$ cat src/rtl/riscv_fetch_buffer.sv
// riscv_fetch_buffer
//
// Instruction fetch stage in front of the single-cycle RISC-V datapath.
// Owns the PC, issues sequential word fetches to a variable-latency
// instruction memory, and buffers returned words together with their PCs
// in a small in-order FIFO that the datapath drains.
//
// Handshake semantics (both channels): a transfer happens on a rising clk
// edge where valid && ready are both high. valid never depends on ready of
// the same channel. The response channel has no ready: every accepted
// request produces exactly one imem_rsp_valid pulse, in request order.
//
// Ports
//   clk, a_rst        clock, asynchronous active-high reset
//   imem_req_valid    fetch request valid (credit limited)
//   imem_req_addr     fetch word address (always the current fetch PC)
//   imem_req_ready    memory accepts the request
//   imem_rsp_valid    returned instruction valid
//   imem_rsp_instr    returned instruction word
//   redirect_valid    flush buffer and restart fetch at redirect_pc
//   redirect_pc       new fetch address, low two bits ignored
//   instr_valid       FIFO head valid for the datapath
//   instr, instr_pc   FIFO head word and its PC (0 when not valid)
//   instr_ready       datapath consumes the head
module riscv_fetch_buffer #(
  parameter int          DEPTH    = 4,
  parameter logic [31:0] RESET_PC = 32'h0000_0000
) (
  input  logic        clk,
  input  logic        a_rst,
  output logic        imem_req_valid,
  output logic [31:0] imem_req_addr,
  input  logic        imem_req_ready,
  input  logic        imem_rsp_valid,
  input  logic [31:0] imem_rsp_instr,
  input  logic        redirect_valid,
  input  logic [31:0] redirect_pc,
  output logic        instr_valid,
  output logic [31:0] instr,
  output logic [31:0] instr_pc,
  input  logic        instr_ready
);

  localparam int AW = (DEPTH > 1) ? $clog2(DEPTH) : 1;
  localparam int CW = AW + 1;
  // Wide enough to add three CW-bit counters without overflow.
  localparam int SW = CW + 2;

  logic [31:0]   r_fetch_pc;
  logic [31:0]   r_rsp_pc;
  logic [AW-1:0] r_rd_ptr;
  logic [AW-1:0] r_wr_ptr;
  logic [CW-1:0] r_count;
  logic [CW-1:0] r_outstanding;
  logic [CW-1:0] r_discard;
  logic [31:0]   r_pc_mem    [DEPTH];
  logic [31:0]   r_instr_mem [DEPTH];

  logic [SW-1:0] w_used;
  logic          w_credit;
  logic          w_req_fire;
  logic          w_rsp_counted;
  logic          w_rsp_drop;
  logic          w_push;
  logic          w_pop;
  logic [31:0]   w_redirect_target;

  // Every buffered entry, live request and to-be-dropped request holds a
  // credit, so a kept response always finds a free FIFO slot.
  assign w_used   = SW'(r_count) + SW'(r_outstanding) + SW'(r_discard);
  assign w_credit = (w_used < SW'(DEPTH));

  assign imem_req_valid = !a_rst && !redirect_valid && w_credit;
  assign imem_req_addr  = r_fetch_pc;
  assign w_req_fire     = imem_req_valid && imem_req_ready;

  // A response with nothing in flight is a protocol error and is ignored.
  assign w_rsp_counted = imem_rsp_valid && ((r_discard != '0) || (r_outstanding != '0));
  assign w_rsp_drop    = imem_rsp_valid && (r_discard != '0);
  assign w_push        = imem_rsp_valid && (r_discard == '0) && (r_outstanding != '0)
                         && !redirect_valid;

  assign instr_valid = (r_count != '0) && !redirect_valid;
  assign w_pop       = instr_valid && instr_ready;
  assign instr       = instr_valid ? r_instr_mem[r_rd_ptr] : 32'h0;
  assign instr_pc    = instr_valid ? r_pc_mem[r_rd_ptr]    : 32'h0;

  assign w_redirect_target = redirect_pc & 32'hFFFF_FFFC;

  always_ff @(posedge clk or posedge a_rst) begin
    if (a_rst) begin
      r_fetch_pc    <= RESET_PC;
      r_rsp_pc      <= RESET_PC;
      r_rd_ptr      <= '0;
      r_wr_ptr      <= '0;
      r_count       <= '0;
      r_outstanding <= '0;
      r_discard     <= '0;
    end else if (redirect_valid) begin
      r_fetch_pc    <= w_redirect_target;
      r_rsp_pc      <= w_redirect_target;
      r_rd_ptr      <= '0;
      r_wr_ptr      <= '0;
      r_count       <= '0;
      // All live requests become stale; a response landing this cycle
      // retires one of them (it is dropped either way).
      r_discard     <= r_discard + r_outstanding - (w_rsp_counted ? CW'(1) : CW'(0));
      r_outstanding <= '0;
    end else begin
      if (w_req_fire) begin
        r_fetch_pc <= r_fetch_pc + 32'd4;
      end
      if (w_push) begin
        r_wr_ptr <= r_wr_ptr + AW'(1);
        r_rsp_pc <= r_rsp_pc + 32'd4;
      end
      if (w_pop) begin
        r_rd_ptr <= r_rd_ptr + AW'(1);
      end
      r_count       <= r_count + CW'(w_push) - CW'(w_pop);
      r_outstanding <= r_outstanding + CW'(w_req_fire) - CW'(w_push);
      if (w_rsp_drop) begin
        r_discard <= r_discard - CW'(1);
      end
    end
  end

  // Storage needs no reset: reads are masked by instr_valid.
  always_ff @(posedge clk) begin
    if (w_push) begin
      r_pc_mem[r_wr_ptr]    <= r_rsp_pc;
      r_instr_mem[r_wr_ptr] <= imem_rsp_instr;
    end
  end

endmodule
$ cat config.mk
export PLATFORM = asap7
export DESIGN_NAME = riscv_fetch_buffer
export DESIGN_NICKNAME = d
export VERILOG_FILES = /design/src/rtl/riscv_fetch_buffer.sv
export SDC_FILE = /design/constraint.sdc
export NUM_CORES = 1
export LEC_CHECK = 0
export BUFFER_PORTS_ARGS = -buffer_cell BUFx2_ASAP7_75t_R
export CAP_MARGIN = 25
export CELL_PAD_IN_SITES_DETAIL_PLACEMENT = 2
export CELL_PAD_IN_SITES_GLOBAL_PLACEMENT = 2
export CORE_AREA = 1.2 1.2 27.3 27.5
export CORNER = TC
export CTS_BUF_LIST = BUFx2_ASAP7_75t_R BUFx4_ASAP7_75t_R BUFx8_ASAP7_75t_R
export CTS_CLUSTER_SIZE = 10
export DETAILED_ROUTE_END_ITERATION = 12
export DIE_AREA = 0 0 28.5 28.7
export GPL_ROUTABILITY_DRIVEN = 0
export GPL_TIMING_DRIVEN = 0
export HOLD_SLACK_MARGIN = 12.0
export PLACE_DENSITY = 0.79
export SLEW_MARGIN = 20
export SYNTH_ARGS = -nofsm -noshare
export SYNTH_HDL_FRONTEND = slang
export SYNTH_SLANG_ARGS = --single-unit
$ cat constraint.sdc
# times in ps, capacitances in fF
create_clock -name clk -period 450 [get_ports clk]
set_input_delay 90 -clock clk [delete_from_list [all_inputs] [get_ports clk]]
set_output_delay 90 -clock clk [all_outputs]
set_load 1 [all_outputs]
* Word level (Yosys, flattened, before mapping) *
Memory sizes are Yosys's and may differ from the RTL's.
Index checks and enable logic that the tools add are counted.

word-level totals
  bits in registers = 77
  memory bits (writable) = 256
  output and inout bits = 98
  memories = 2

operators by class
  add/subtract/negate cells = 13
  order comparisons = 1
  muxes and demuxes = 17
  reductions and logical operators = 21

memory list
  memory       depth  width  read ports  clocked after memory_dff  write ports  line  source
  r_instr_mem  4      32     1           0                         1            57    logic [31:0] r_instr_mem [DEPTH];
  r_pc_mem     4      32     1           0                         1            56    logic [31:0] r_pc_mem [DEPTH];

operators with widths
  operator               count
  $mux 32                6
  $add 32x3->32 const B  2
  $mux 3                 4
  $logic_and 1x1->1      10
  $reduce_bool 3->1      3
  $sub 3x1->3            3
  $mux 2                 4
  $reduce_bool 2->1      4
  $add 3x1->3            2
  $add 4x3->5            1
  $lt 5x3->1 const B     1
  $add 2x1->2 const B    2
  $add 3x3->4            1
  $add 3x3->3            1
  $logic_not 3->1        1
  $mux 1                 3
  $sub 3x1->3 const B    1
  $logic_not 1->1        2
  $logic_or 1x1->1       1

* Depth between registers and ports, before layout *
Gate-level depths: netlist of run 1.

  depth after elaboration = 8
  mapped depth = 11
  depth with buffers taken out = 8

* Worst setup path after synthesis of run 1 *
Ideal clock, no wire load.

  path kind = input to register
  from = input port redirect_valid
  to = register r_count[2]
  setup time = 18.8 ps
  arrival = 374.3 ps
  data required time = 431.2 ps
  path slack = 56.9 ps
  cell stages on the path = 10
  path buffers = 2
  cells stage by stage = BUFx3 INVx1 AND4x1 BUFx3 XNOR2x2 OR2x2 FAx1 XOR2x2 XNOR2x2 AND2x2

between the ends
  longest elaborated chain between the ends = 5
  elaborated cells between the ends (all ways) = 7

ends and longest elaborated chain
  item                                              line     source
  start, declared                                   36       input logic redirect_valid,
  $logic_not 1->1                                   81, 83
  $logic_and 1x1->1 (on tied branches)              81, 83
  $add 3x1->3 or $logic_and 1x1->1 (tied branches)  120, 84
  $sub 3x1->3                                       120      r_count <= r_count + CW'(w_push) - CW'(w_pop);
  $mux 3 (*)                                        99       end else if (redirect_valid) begin
  end signal, assigned                              120
  end, declared                                     53       logic [CW-1:0] r_count;

Every way passes the cells marked *; elsewhere a longest branch is shown, timed or not.
A chain may end at the register's enable or synchronous reset.

* Final worst setup path of run 1 *
  from = register r_rd_ptr[1]
  to = output port instr_pc[5]

between the ends
  longest elaborated chain between the ends = 2

ends and longest elaborated chain
  item                    line  source
  start, declared         51    logic [AW-1:0] r_rd_ptr;
  start signal, assigned  118   r_rd_ptr <= r_rd_ptr + AW'(1);
  $mem_v2 4x32            -
  $mux 32                 86    assign instr_pc = instr_valid ? r_pc_mem[r_rd_ptr] : 32'h0;
  end, declared           40    output logic [31:0] instr_pc,

No other way between the ends.

==> results of run 1 <==
==> flip-flops by register name, summed over array words and instances (netlist names), 3 cells and up <==
name and count:
r_instr_mem 128, imem_req_addr 30, r_pc_mem 120, r_count 3
r_outstanding 3, r_rsp_pc 30, r_discard 3
==> placed cells by master (no fill, tap or decap), types with 5 or more instances in the layout <==
cell / synthesis / final
AND2x2: 112 / 112
OR4x1: 21 / 21
INVx1: 197 / 195
AND3x1: 17 / 17
NAND2x1: 238 / 238
TIEHIx1: 1 / 73
AO21x1: 197 / 197
NOR2x1: 83 / 83
DFFASRHQNx1: 73 / 73
AO31x2: 7 / 7
DFFHQNx1: 248 / 248
BUFx2: 134 / 299
NOR3x1: 9 / 9
AOI21x1: 19 / 19
OA211x2: 126 / 126
OR3x1: 26 / 26
OAI21x1: 20 / 20
AND4x1: 12 / 12
OR5x1: 10 / 10
OA21x2: 174 / 174
XOR2x2: 8 / 8
BUFx3: 9 / 15
AO32x1: 22 / 22
XNOR2x2: 10 / 10
INVx3: 0 / 5
OR2x2: 14 / 14
BUFx4f: 2 / 5
AO221x1: 15 / 15
BUFx8: 0 / 50
==> cell type report <==
type                    instances  area share (%)
repair buffers                163            4.60
plain buffers                 147            4.25
clock inverters                 7           0.189
inverters                     197            3.22
multi-input cells            1163            43.0
clock buffers                  67            3.73
flip-flops and latches        321            37.1
tie cells                      77            1.25
well taps                     241            2.61
==> repair_timing <==
item                       CTS  global route
resized for setup           10             7
hold buffers                 1             0
hold endpoints to repair     9             0
setup endpoints to repair   56            58
==> worst min path at each step <==
stage                          to  slack, ps
6_report       r_instr_mem[0][13]         30
5_1_grt        r_instr_mem[0][12]         24
4_1_cts         r_instr_mem[0][9]         25
3_5_place_dp      r_pc_mem[0][17]         54
3_3_place_gp      r_pc_mem[0][24]         53
2_1_floorplan     r_pc_mem[0][17]         52
==> Yosys cell counts <==
master / n
AO32x1: 22
OR4x2: 1
NOR2x1: 83
FAx1: 3
AND5x1: 1
AO22x1: 4
AO221x1: 15
BUFx4f: 2
OA21x2: 174
BUFx6f: 3
AO31x2: 7
OAI21x1: 20
AND4x1: 12
AOI21x1: 19
OR4x1: 21
OR5x1: 10
XNOR2x1: 3
NOR3x1: 9
DFFASRHQNx1: 73
DFFHQNx1: 248
BUFx3: 9
OA221x2: 1
OR2x2: 14
AOI211x1: 1
BUFx2: 134
TIELOx1: 1
NAND2x1: 238
NAND3x1: 4
XOR2x2: 8
INVx1: 197
XNOR2x2: 10
AND3x1: 17
TIEHIx1: 1
OR3x1: 26
OR3x2: 1
AOI22x1: 1
AO21x1: 197
OA211x2: 126
MAJx2: 3
AND2x2: 112
==> power groups by stage <==
stage	clock, uW	sequential, uW	combinational, uW
after floorplan	0	1060	645
after global placement	0	1070	841
after detailed placement	0	1070	855
after CTS	746	1050	861
after global routing	777	1060	901
final	738	1050	854
==> layer usage <==
metal / routed length [um] / vias up / share of wire (%) / track usage, %
M1: - / 6611 / - / -
M2: 2800 / 10100 / 41 / 22.7
M3: 3350 / 812 / 49 / 20.5
M4: 537 / 139 / 7.8 / 2.52
M5: 171 / 2 / 2.5 / 1.84
M6: 0 / 0 / 0 / 0
M7: 0 / - / 0 / 0
==> cell families after synthesis <==
family,count (synthesis)
AOI/OAI and AO/OA,587
xor gates and xnor gates,21
adders and majority gates,6
buffers and inverters,345
DFF,321
other,2
and+or+nand+nor,549
==> per-stage QoR <==
step / utilization (%) / setup TNS, ps
global placement: 38.2 / -1.79
finish: 39.9 / 0
floorplan: - / 0
detailed placement: 38.3 / -2.15
global route: 39.9 / -0.413
CTS: 39.9 / 0
==> impl_metrics.toml, run 1 <==
[final_layout]
multiInputGateArea_sq_um = 116
final_nets = 2185
area_delta_synth_final_pct = 14.2
antenna_cells = 0
nFillCells = 4178
finalNonFillerCells = 2383
drive_gt1_share_pct = 39.4
regArea_sq_um = 100
fin_area_sq_um = 269

[timing]
setup_ws_ps = 15.2
drv_slew = 0
finClkSkew_ps = 6.14
fin_hold_ws_ps = 30.3
rsz0062_at_grt = "yes"
slew_headroom_pct = 67.5
worst_pin_slew_ps = 104
fin_crit_sh_pct = 96.6
hold_violations = 0
min_period_ps = 435
finalSetupViolations = 0
fmax_ghz = 2.30

[place]
placed_cell_area_sq_um = 259
port_buffers = 160
dp_cells = 2309
preCtsSetupSlack_ps = -2.15
place_hpwl_um = 5090

[global_routing]
grt_pass1_wl_um = 10200
grt_overflow = 0
grt_pass1_vias = 17300
grt_max_degree = 34
grt_usage_pct = 9.81

[floorplan]
rows = 96
dieArea_sq_um = 818
start_util_pct = 35.0
fp.dieW_um = 28.5
io_pins = 168
coreArea_sq_um = 675
die-height_um = 28.7

[power_and_ir_drop]
combPwrFrac_pct = 32.3
intPower_uw = 1830
leakage_uw = 0.251
swShare_pct = 30.9
power_density_nw_per_um2 = 9810
power_uw = 2640
switching_power_uw = 816
ir_worst_vdd_mv = 2.97
p_seq_share_pct = 39.8
clockPowerShare_pct = 27.9

[critical_path]
worstPathArrival_ps = 345
cp-start-kind = "flip-flop"
cp_cell_sequence = "BUFx2 -> INVx2 -> BUFx2 -> OA211x2 -> OA21x2 -> BUFx2"
worstReg2RegStart = "r_outstanding[0]"
rr_endpoint = "r_count[2]"
crit_type = "flip-flop to output pin"
cpPeakStageDelay_ps = 55
crit_end = "instr_pc[5]"
setup.worst_path.start = "r_rd_ptr[1]"
cp_slowest_cell = "DFFASRHQNx1"
reg2reg_depth = 9
crit_family = "buffers and inverters"
worst-r2r-setup-slack_ps = 25
crit_top_cell = "BUFx2"
cp_max_fo = 10
worst-path-buf-inv = 4
crit_path_end_kind = "output pin"
cp.required_ps = 360
path_depth = 6

[clock_network]
clockBufferDepth = 3
clockRootBuffer = "BUFx8"
htree_levels = 2
clk_latency_ps = 86
cts_tree = "built"
clock-sinks = 321
numCtsBuffers = 42
post_cts.repair.setup_buffers = 0
clk_pin_slew_ps = 16

[detailed_routing]
dr.pass1.iters = 4
first_iter_violations = 433
drcViolationCount = 0
drt_wl_total_um = 6850
wl_per_cell_um = 2.88
drtAntennaViolNets = 0
vias = 17700
via_per_inst = 7.42

[hold_path]
hp-class = "input port to flip-flop"
min_path_cells = 2
min_from = "imem_rsp_instr[13]"

[yosys]
synth-seq-cells = 321
yosysSeqAreaShare_pct = 42.4
yosysTopAreaCell = "DFFHQNx1"
yosysWarnings = 1
synthSimpleGateAreaFrac_pct = 21.1
synthesis.area_sq_um = 236
synth.avg_cell_area_sq_um = 0.129
synth_top_area_share_pct = 30.7
synth_comb_area_leader = "compound AO/OA/AOI/OAI gates"
ys_types = 40
synth_adder_area_share_pct = 0.427
synth_compound_area_share_pct = 26.2
synth_cells = 1831
synth_xor_area_share_pct = 1.45
synthTopCellsByArea = "DFFHQNx1 31%, DFFASRHQNx1 12%, NAND2x1 8.8%"

[status]
outcome = "finished, final reports clean"

[run]
max_cap_violations = 0
(Power assumes the default switching activity.)
==> run 2, diff against run 1 <==
Settings changed: CORE_AREA 1.2 1.2 27.3 27.5 to 1.2 1.2 32.4 23.3, DIE_AREA 0 0 28.5 28.7 to 0 0 33.6 24.5, PLACE_DENSITY 0.79 to 0.82.
Clock period 450 ps to 360 ps, I/O delays scaled along.
==> impl_metrics.toml, run 2 (synthesis results as in run 1) <==
[status]
outcome = "finished with violations"
violations = "setup timing"

[final_layout]
antenna_cells = 0
final_common_cell = "BUFx2"
reg_top3 = "r_instr_mem: 128 flops, r_pc_mem: 120 flops"
final_nets = 2250
final_cell_mix = "254 x BUFx2, 248 x DFFHQNx1, 237 x NAND2x1, 197 x AO21x1, 193 x INVx1"
area_delta_synth_final_pct = 17.6
fin_area_sq_um = 277
largest-register = "r_instr_mem"
largest_reg_flops = 128
drive_gt1_share_pct = 41.4
nFillCells = 4178

[floorplan]
io_pins = 168
die-height_um = 24.5
rows = 81
start_util_pct = 34.6
fp.dieW_um = 33.6
coreArea_sq_um = 681
dieArea_sq_um = 823

[hold_path]
min_from = "redirect_pc[16]"
min_path_cells = 2
whs_endpoint = "imem_req_addr[16]"
hp-class = "input port to flip-flop"

[global_routing]
grt_pass1_vias = 17500
grt_overflow = 0
grt_max_degree = 31
grt_pass1_wl_um = 10300
grt_usage_pct = 10.1

[clock_network]
numCtsBuffers = 40
clockRootBuffer = "BUFx8"
clk_pin_slew_ps = 16
clockBufferDepth = 3
clock-sinks = 321
cts_tree = "built"
clk_latency_ps = 87
htree_levels = 2

[detailed_routing]
via_per_inst = 7.77
vias = 18700
wl_per_cell_um = 2.97
first_iter_violations = 399
drt_wl_total_um = 7130
dr.pass1.iters = 4
drcViolationCount = 0
drtAntennaViolNets = 0

[timing]
fmax_ghz = 2.51
finClkSkew_ps = 7.15
drv_slew = 0
min_period_ps = 398
hold_violations = 0
finalSetupViolations = 63
setup_ws_ps = -38.1
worst_pin_slew_ps = 86.0
rsz0062_at_grt = "yes"
slew_headroom_pct = 73.1
fin_crit_sh_pct = 111

[critical_path]
cp_slowest_cell = "DFFASRHQNx1"
rr_endpoint = "r_count[2]"
crit_top_cell = "BUFx6f"
worstReg2RegStart = "r_outstanding[0]"
worstPathArrival_ps = 326
cp_max_fo = 10
worst-path-buf-inv = 4
crit_type = "flip-flop to output pin"
crit_family = "buffers and inverters"
setup.worst_path.start = "r_rd_ptr[0]"
cp_cell_sequence = "BUFx6f -> BUFx6f -> BUFx4f -> OA211x2 -> OA21x2 -> BUFx2"
cp-start-kind = "flip-flop"
worst-r2r-setup-slack_ps = -10
cpPeakStageDelay_ps = 61
crit_path_end_kind = "output pin"
reg2reg_depth = 11
cp.required_ps = 288

[run]
max_cap_violations = 0

[power_and_ir_drop]
p_seq_share_pct = 38.9
leakage_uw = 0.274
ir_worst_vdd_mv = 4.02
swShare_pct = 31.1
power_uw = 3380
power_density_nw_per_um2 = 12200
combPwrFrac_pct = 35.5
intPower_uw = 2320
clockPowerShare_pct = 25.5
switching_power_uw = 1050

[place]
port_buffers = 160
placed_cell_area_sq_um = 257
place_hpwl_um = 5180
run 2: power by group through the flow:
stage / clock (uW) / combinational, uW / sequential, uW
after global placement: 0 / 1050 / 1340
after floorplan: 0 / 806 / 1330
after detailed placement: 0 / 1070 / 1340
final: 862 / 1200 / 1310
after global routing: 909 / 1250 / 1320
after CTS: 870 / 1180 / 1310
run 2: per-stage QoR:
stage | TNS [ps] | hold slack, ps | instances | utilization, % | setup WS, ps
floorplan | -0.0110 | 52.1 | 1906 | - | -0.0110
global placement | -168 | 53.4 | 2269 | 37.7 | -41.8
detailed placement | -105 | 54.0 | 2271 | 37.8 | -44.3
CTS | -2071 | 12.3 | 2391 | 40.3 | -36.2
global route | -2734 | 12.5 | 2404 | 40.7 | -48.3
finish | -1926 | 17.4 | 2404 | 40.7 | -38.1
run 2: worst max-delay path by stage:
stage	to	slack, ps	depth (start not counted)
after floorplan	r_count[2]	-0.01	10
after global placement	r_count[2]	-42	10
after detailed placement	r_count[2]	-44	9
after CTS	instr_pc[10]	-36	6
after global routing	instr_pc[10]	-48	6
final	instr_pc[9]	-38	6
run 2: layout make-up:
class,instances,area (sq um),area share [%]
plain buffers,147,15.4,5.53
clock buffers,61,9.00,3.24
clock inverters,5,0.408,0.147
inverters,197,8.76,3.16
multi-input cells,1163,116,41.9
flip-flops and latches,321,100,36.0
well taps,203,5.92,2.13
tie cells,77,3.37,1.21
repair buffers,230,18.3,6.58
run 2: repair_timing:
| action | CTS | global route |
|---|---|---|
| cloned | 3 | 1 |
| setup buffers | 18 | 11 |
| gates resized for setup | 132 | 55 |
| hold endpoints to repair | 82 | 2 |
| hold buffers | 33 | 2 |
| pin swaps | 8 | 14 |
| setup endpoints to repair | 68 | 264 |
run 2: routing by layer:
| metal | GRT usage (%) | share of wire (%) | vias up | wire (um) |
|---|---|---|---|---|
| M7 | 0 | 0 | - | 0 |
| M6 | 0 | 0 | 0 | 0 |
| M5 | 1.99 | 3.0 | 2 | 211 |
| M4 | 2.28 | 8.4 | 206 | 601 |
| M3 | 19.4 | 45 | 1007 | 3210 |
| M2 | 25.8 | 44 | 10700 | 3110 |
| M1 | - | - | 6737 | - |
==> run 3, diff against run 2 <==
Settings changed: BUFFER_PORTS_ARGS -buffer_cell BUFx2_ASAP7_75t_R to -buffer_cell BUFx3_ASAP7_75t_R.
==> impl_metrics.toml, run 3 (synthesis results as in run 1) <==
[critical_path]
cp_max_fo = 10
rr_endpoint = "r_count[2]"
worst-r2r-setup-slack_ps = 0.3
crit_path_end_kind = "output pin"
cp-start-kind = "flip-flop"
crit_type = "flip-flop to output pin"
worstReg2RegStart = "r_outstanding[2]"
cp.required_ps = 288
worstPathArrival_ps = 321
reg2reg_depth = 10

[timing]
finalSetupViolations = 62
fin_hold_ws_ps = 20.1
finClkSkew_ps = 8.03
fmax_ghz = 2.55
drv_slew = 0
tns_ps = -1735
setup_ws_ps = -32.5
worst_pin_slew_ps = 88.9
fin_crit_sh_pct = 109
slew_headroom_pct = 72.2
min_period_ps = 393
hold_violations = 0
rsz0062_at_grt = "yes"

[power_and_ir_drop]
combPwrFrac_pct = 35.7
intPower_uw = 2370
p_seq_share_pct = 38.3
switching_power_uw = 1060
leakage_uw = 0.277
clockPowerShare_pct = 26.0
swShare_pct = 30.9
ir_worst_vdd_mv = 4.24
power_uw = 3430
power_density_nw_per_um2 = 12300

[clock_network]
numCtsBuffers = 41
cts_tree = "built"
htree_levels = 2
clock-sinks = 321
clk_pin_slew_ps = 16
clk_latency_ps = 88
clockBufferDepth = 3
clockRootBuffer = "BUFx8"

[detailed_routing]
vias = 18900
m2_length_um = 3120
drcViolationCount = 0
drt_wl_total_um = 7240
wl_m3_um = 3290
wl_per_cell_um = 3.00
via_per_inst = 7.81
drtAntennaViolNets = 0
wl_m4_um = 597
dr.pass1.iters = 4
first_iter_violations = 400

[global_routing]
grt_pass1_vias = 17700
grt_pass1_wl_um = 10500
grt_overflow = 0
grt_max_degree = 30
grt_usage_pct = 10.3

[final_layout]
nFillCells = 4152
drive_gt1_share_pct = 41.8
final_common_cell = "DFFHQNx1"
final_nets = 2259
largest-register = "r_instr_mem"
largest_reg_flops = 128
antenna_cells = 0
final_cell_mix = "248 x DFFHQNx1, 236 x NAND2x1, 223 x BUFx3, 197 x AO21x1, 193 x INVx1"
area_delta_synth_final_pct = 18.5
finalNonFillerCells = 2415
reg_top3 = "r_instr_mem: 128 flops, r_pc_mem: 120 flops"

[floorplan]
dieArea_sq_um = 823
rows = 81
io_pins = 168
coreArea_sq_um = 681
start_util_pct = 34.6
die-height_um = 24.5
fp.dieW_um = 33.6

[status]
violations = "setup timing"
outcome = "finished with violations"

[place]
dp_cells = 2271
preCtsSetupSlack_ps = -41.2
place_hpwl_um = 5250
port_buffers = 160

[hold_path]
hp-class = "input port to flip-flop"
min_path_cells = 3
whs_endpoint = "imem_req_addr[23]"
min_from = "redirect_pc[23]"

[run]
max_cap_violations = 0
## run 3: cell types whose count changed in the layout (fill, tap and decap cells not counted)
cell / previous run / this run
NOR2x2: 1 / 0
NAND2x2: 1 / 2
BUFx6f: 30 / 24
INVx4: 3 / 4
BUFx8: 44 / 48
BUFx2: 254 / 135
BUFx12f: 9 / 5
AND3x1: 16 / 14
BUFx3: 86 / 223
AND3x2: 0 / 2
BUFx4: 2 / 0
NOR2x1: 82 / 83
NAND2x1: 237 / 236
## run 3: routing by layer
metal | vias to the layer above | share of wire [%] | GRT usage (%)
M2 | 10800 | 43 | 26.2
M7 | - | 0 | 0
M1 | 6755 | - | -
M6 | 0 | 0.014 | 0
M5 | 2 | 3.2 | 2.18
M3 | 1094 | 45 | 19.9
M4 | 215 | 8.2 | 2.24
## run 3: how the worst max path moves through the flow
stage	from	endpoint	slack, ps	cells past startpoint
2_1_floorplan	r_discard[1]	r_count[2]	-0.01	10
3_3_place_gp	r_outstanding[1]	r_count[2]	-40	9
3_5_place_dp	r_outstanding[1]	r_count[2]	-41	9
4_1_cts	r_rd_ptr[0]	instr_pc[14]	-34	7
5_1_grt	r_rd_ptr[0]	instr_pc[10]	-44	6
6_report	r_rd_ptr[0]	instr_pc[12]	-33	7
## run 3: layout make-up
type                            instances  area (sq um)  area share, %
Tie cell                               77          3.37           1.21
Inverter                              197          8.78           3.14
Sequential cell                       321           100           35.8
Multi-Input combinational cell       1163           116           41.7
Tap cell                              203          5.92           2.12
Clock inverter                          6         0.481          0.172
Clock buffer                           63          9.49           3.40
Timing Repair Buffer                  238          20.8           7.44
Buffer                                147          14.2           5.09
## run 3: worst max-delay path: stages (launching register included)
cell         delay (ps)
DFFASRHQNx1          60
BUFx6f               25
BUFx12f              22
BUFx12f              22
NAND2x1              10
OA211x2              36
OA21x2               29
BUFx3                21
## run 3: metrics by stage
| step | cell area (sq um) | utilization, % |
|---|---|---|
| floorplan | 239 | - |
| CTS | 278 | 40.8 |
| finish | 279 | 41.0 |
| global route | 279 | 41.0 |
| detailed placement | 260 | 38.1 |
| global placement | 259 | 38.0 |
## run 3: repair_timing
| item | 4_1_cts | 5_1_grt |
|---|---|---|
| endpoints found under the setup margin | 68 | 169 |
| endpoints found under the hold margin | 94 | 1 |
| gates resized for setup | 109 | 26 |
| hold buffers | 42 | 1 |
| setup buffers | 21 | 11 |
| pin swaps | 6 | 11 |
| gates cloned | 1 | 0 |
## run 3: power groups by stage
stage	combinational, uW	clock (uW)	sequential (uW)
3_5_place_dp	1110	0	1340
2_1_floorplan	806	0	1330
4_1_cts	1210	902	1310
5_1_grt	1280	943	1320
3_3_place_gp	1090	0	1340
6_report	1220	893	1320
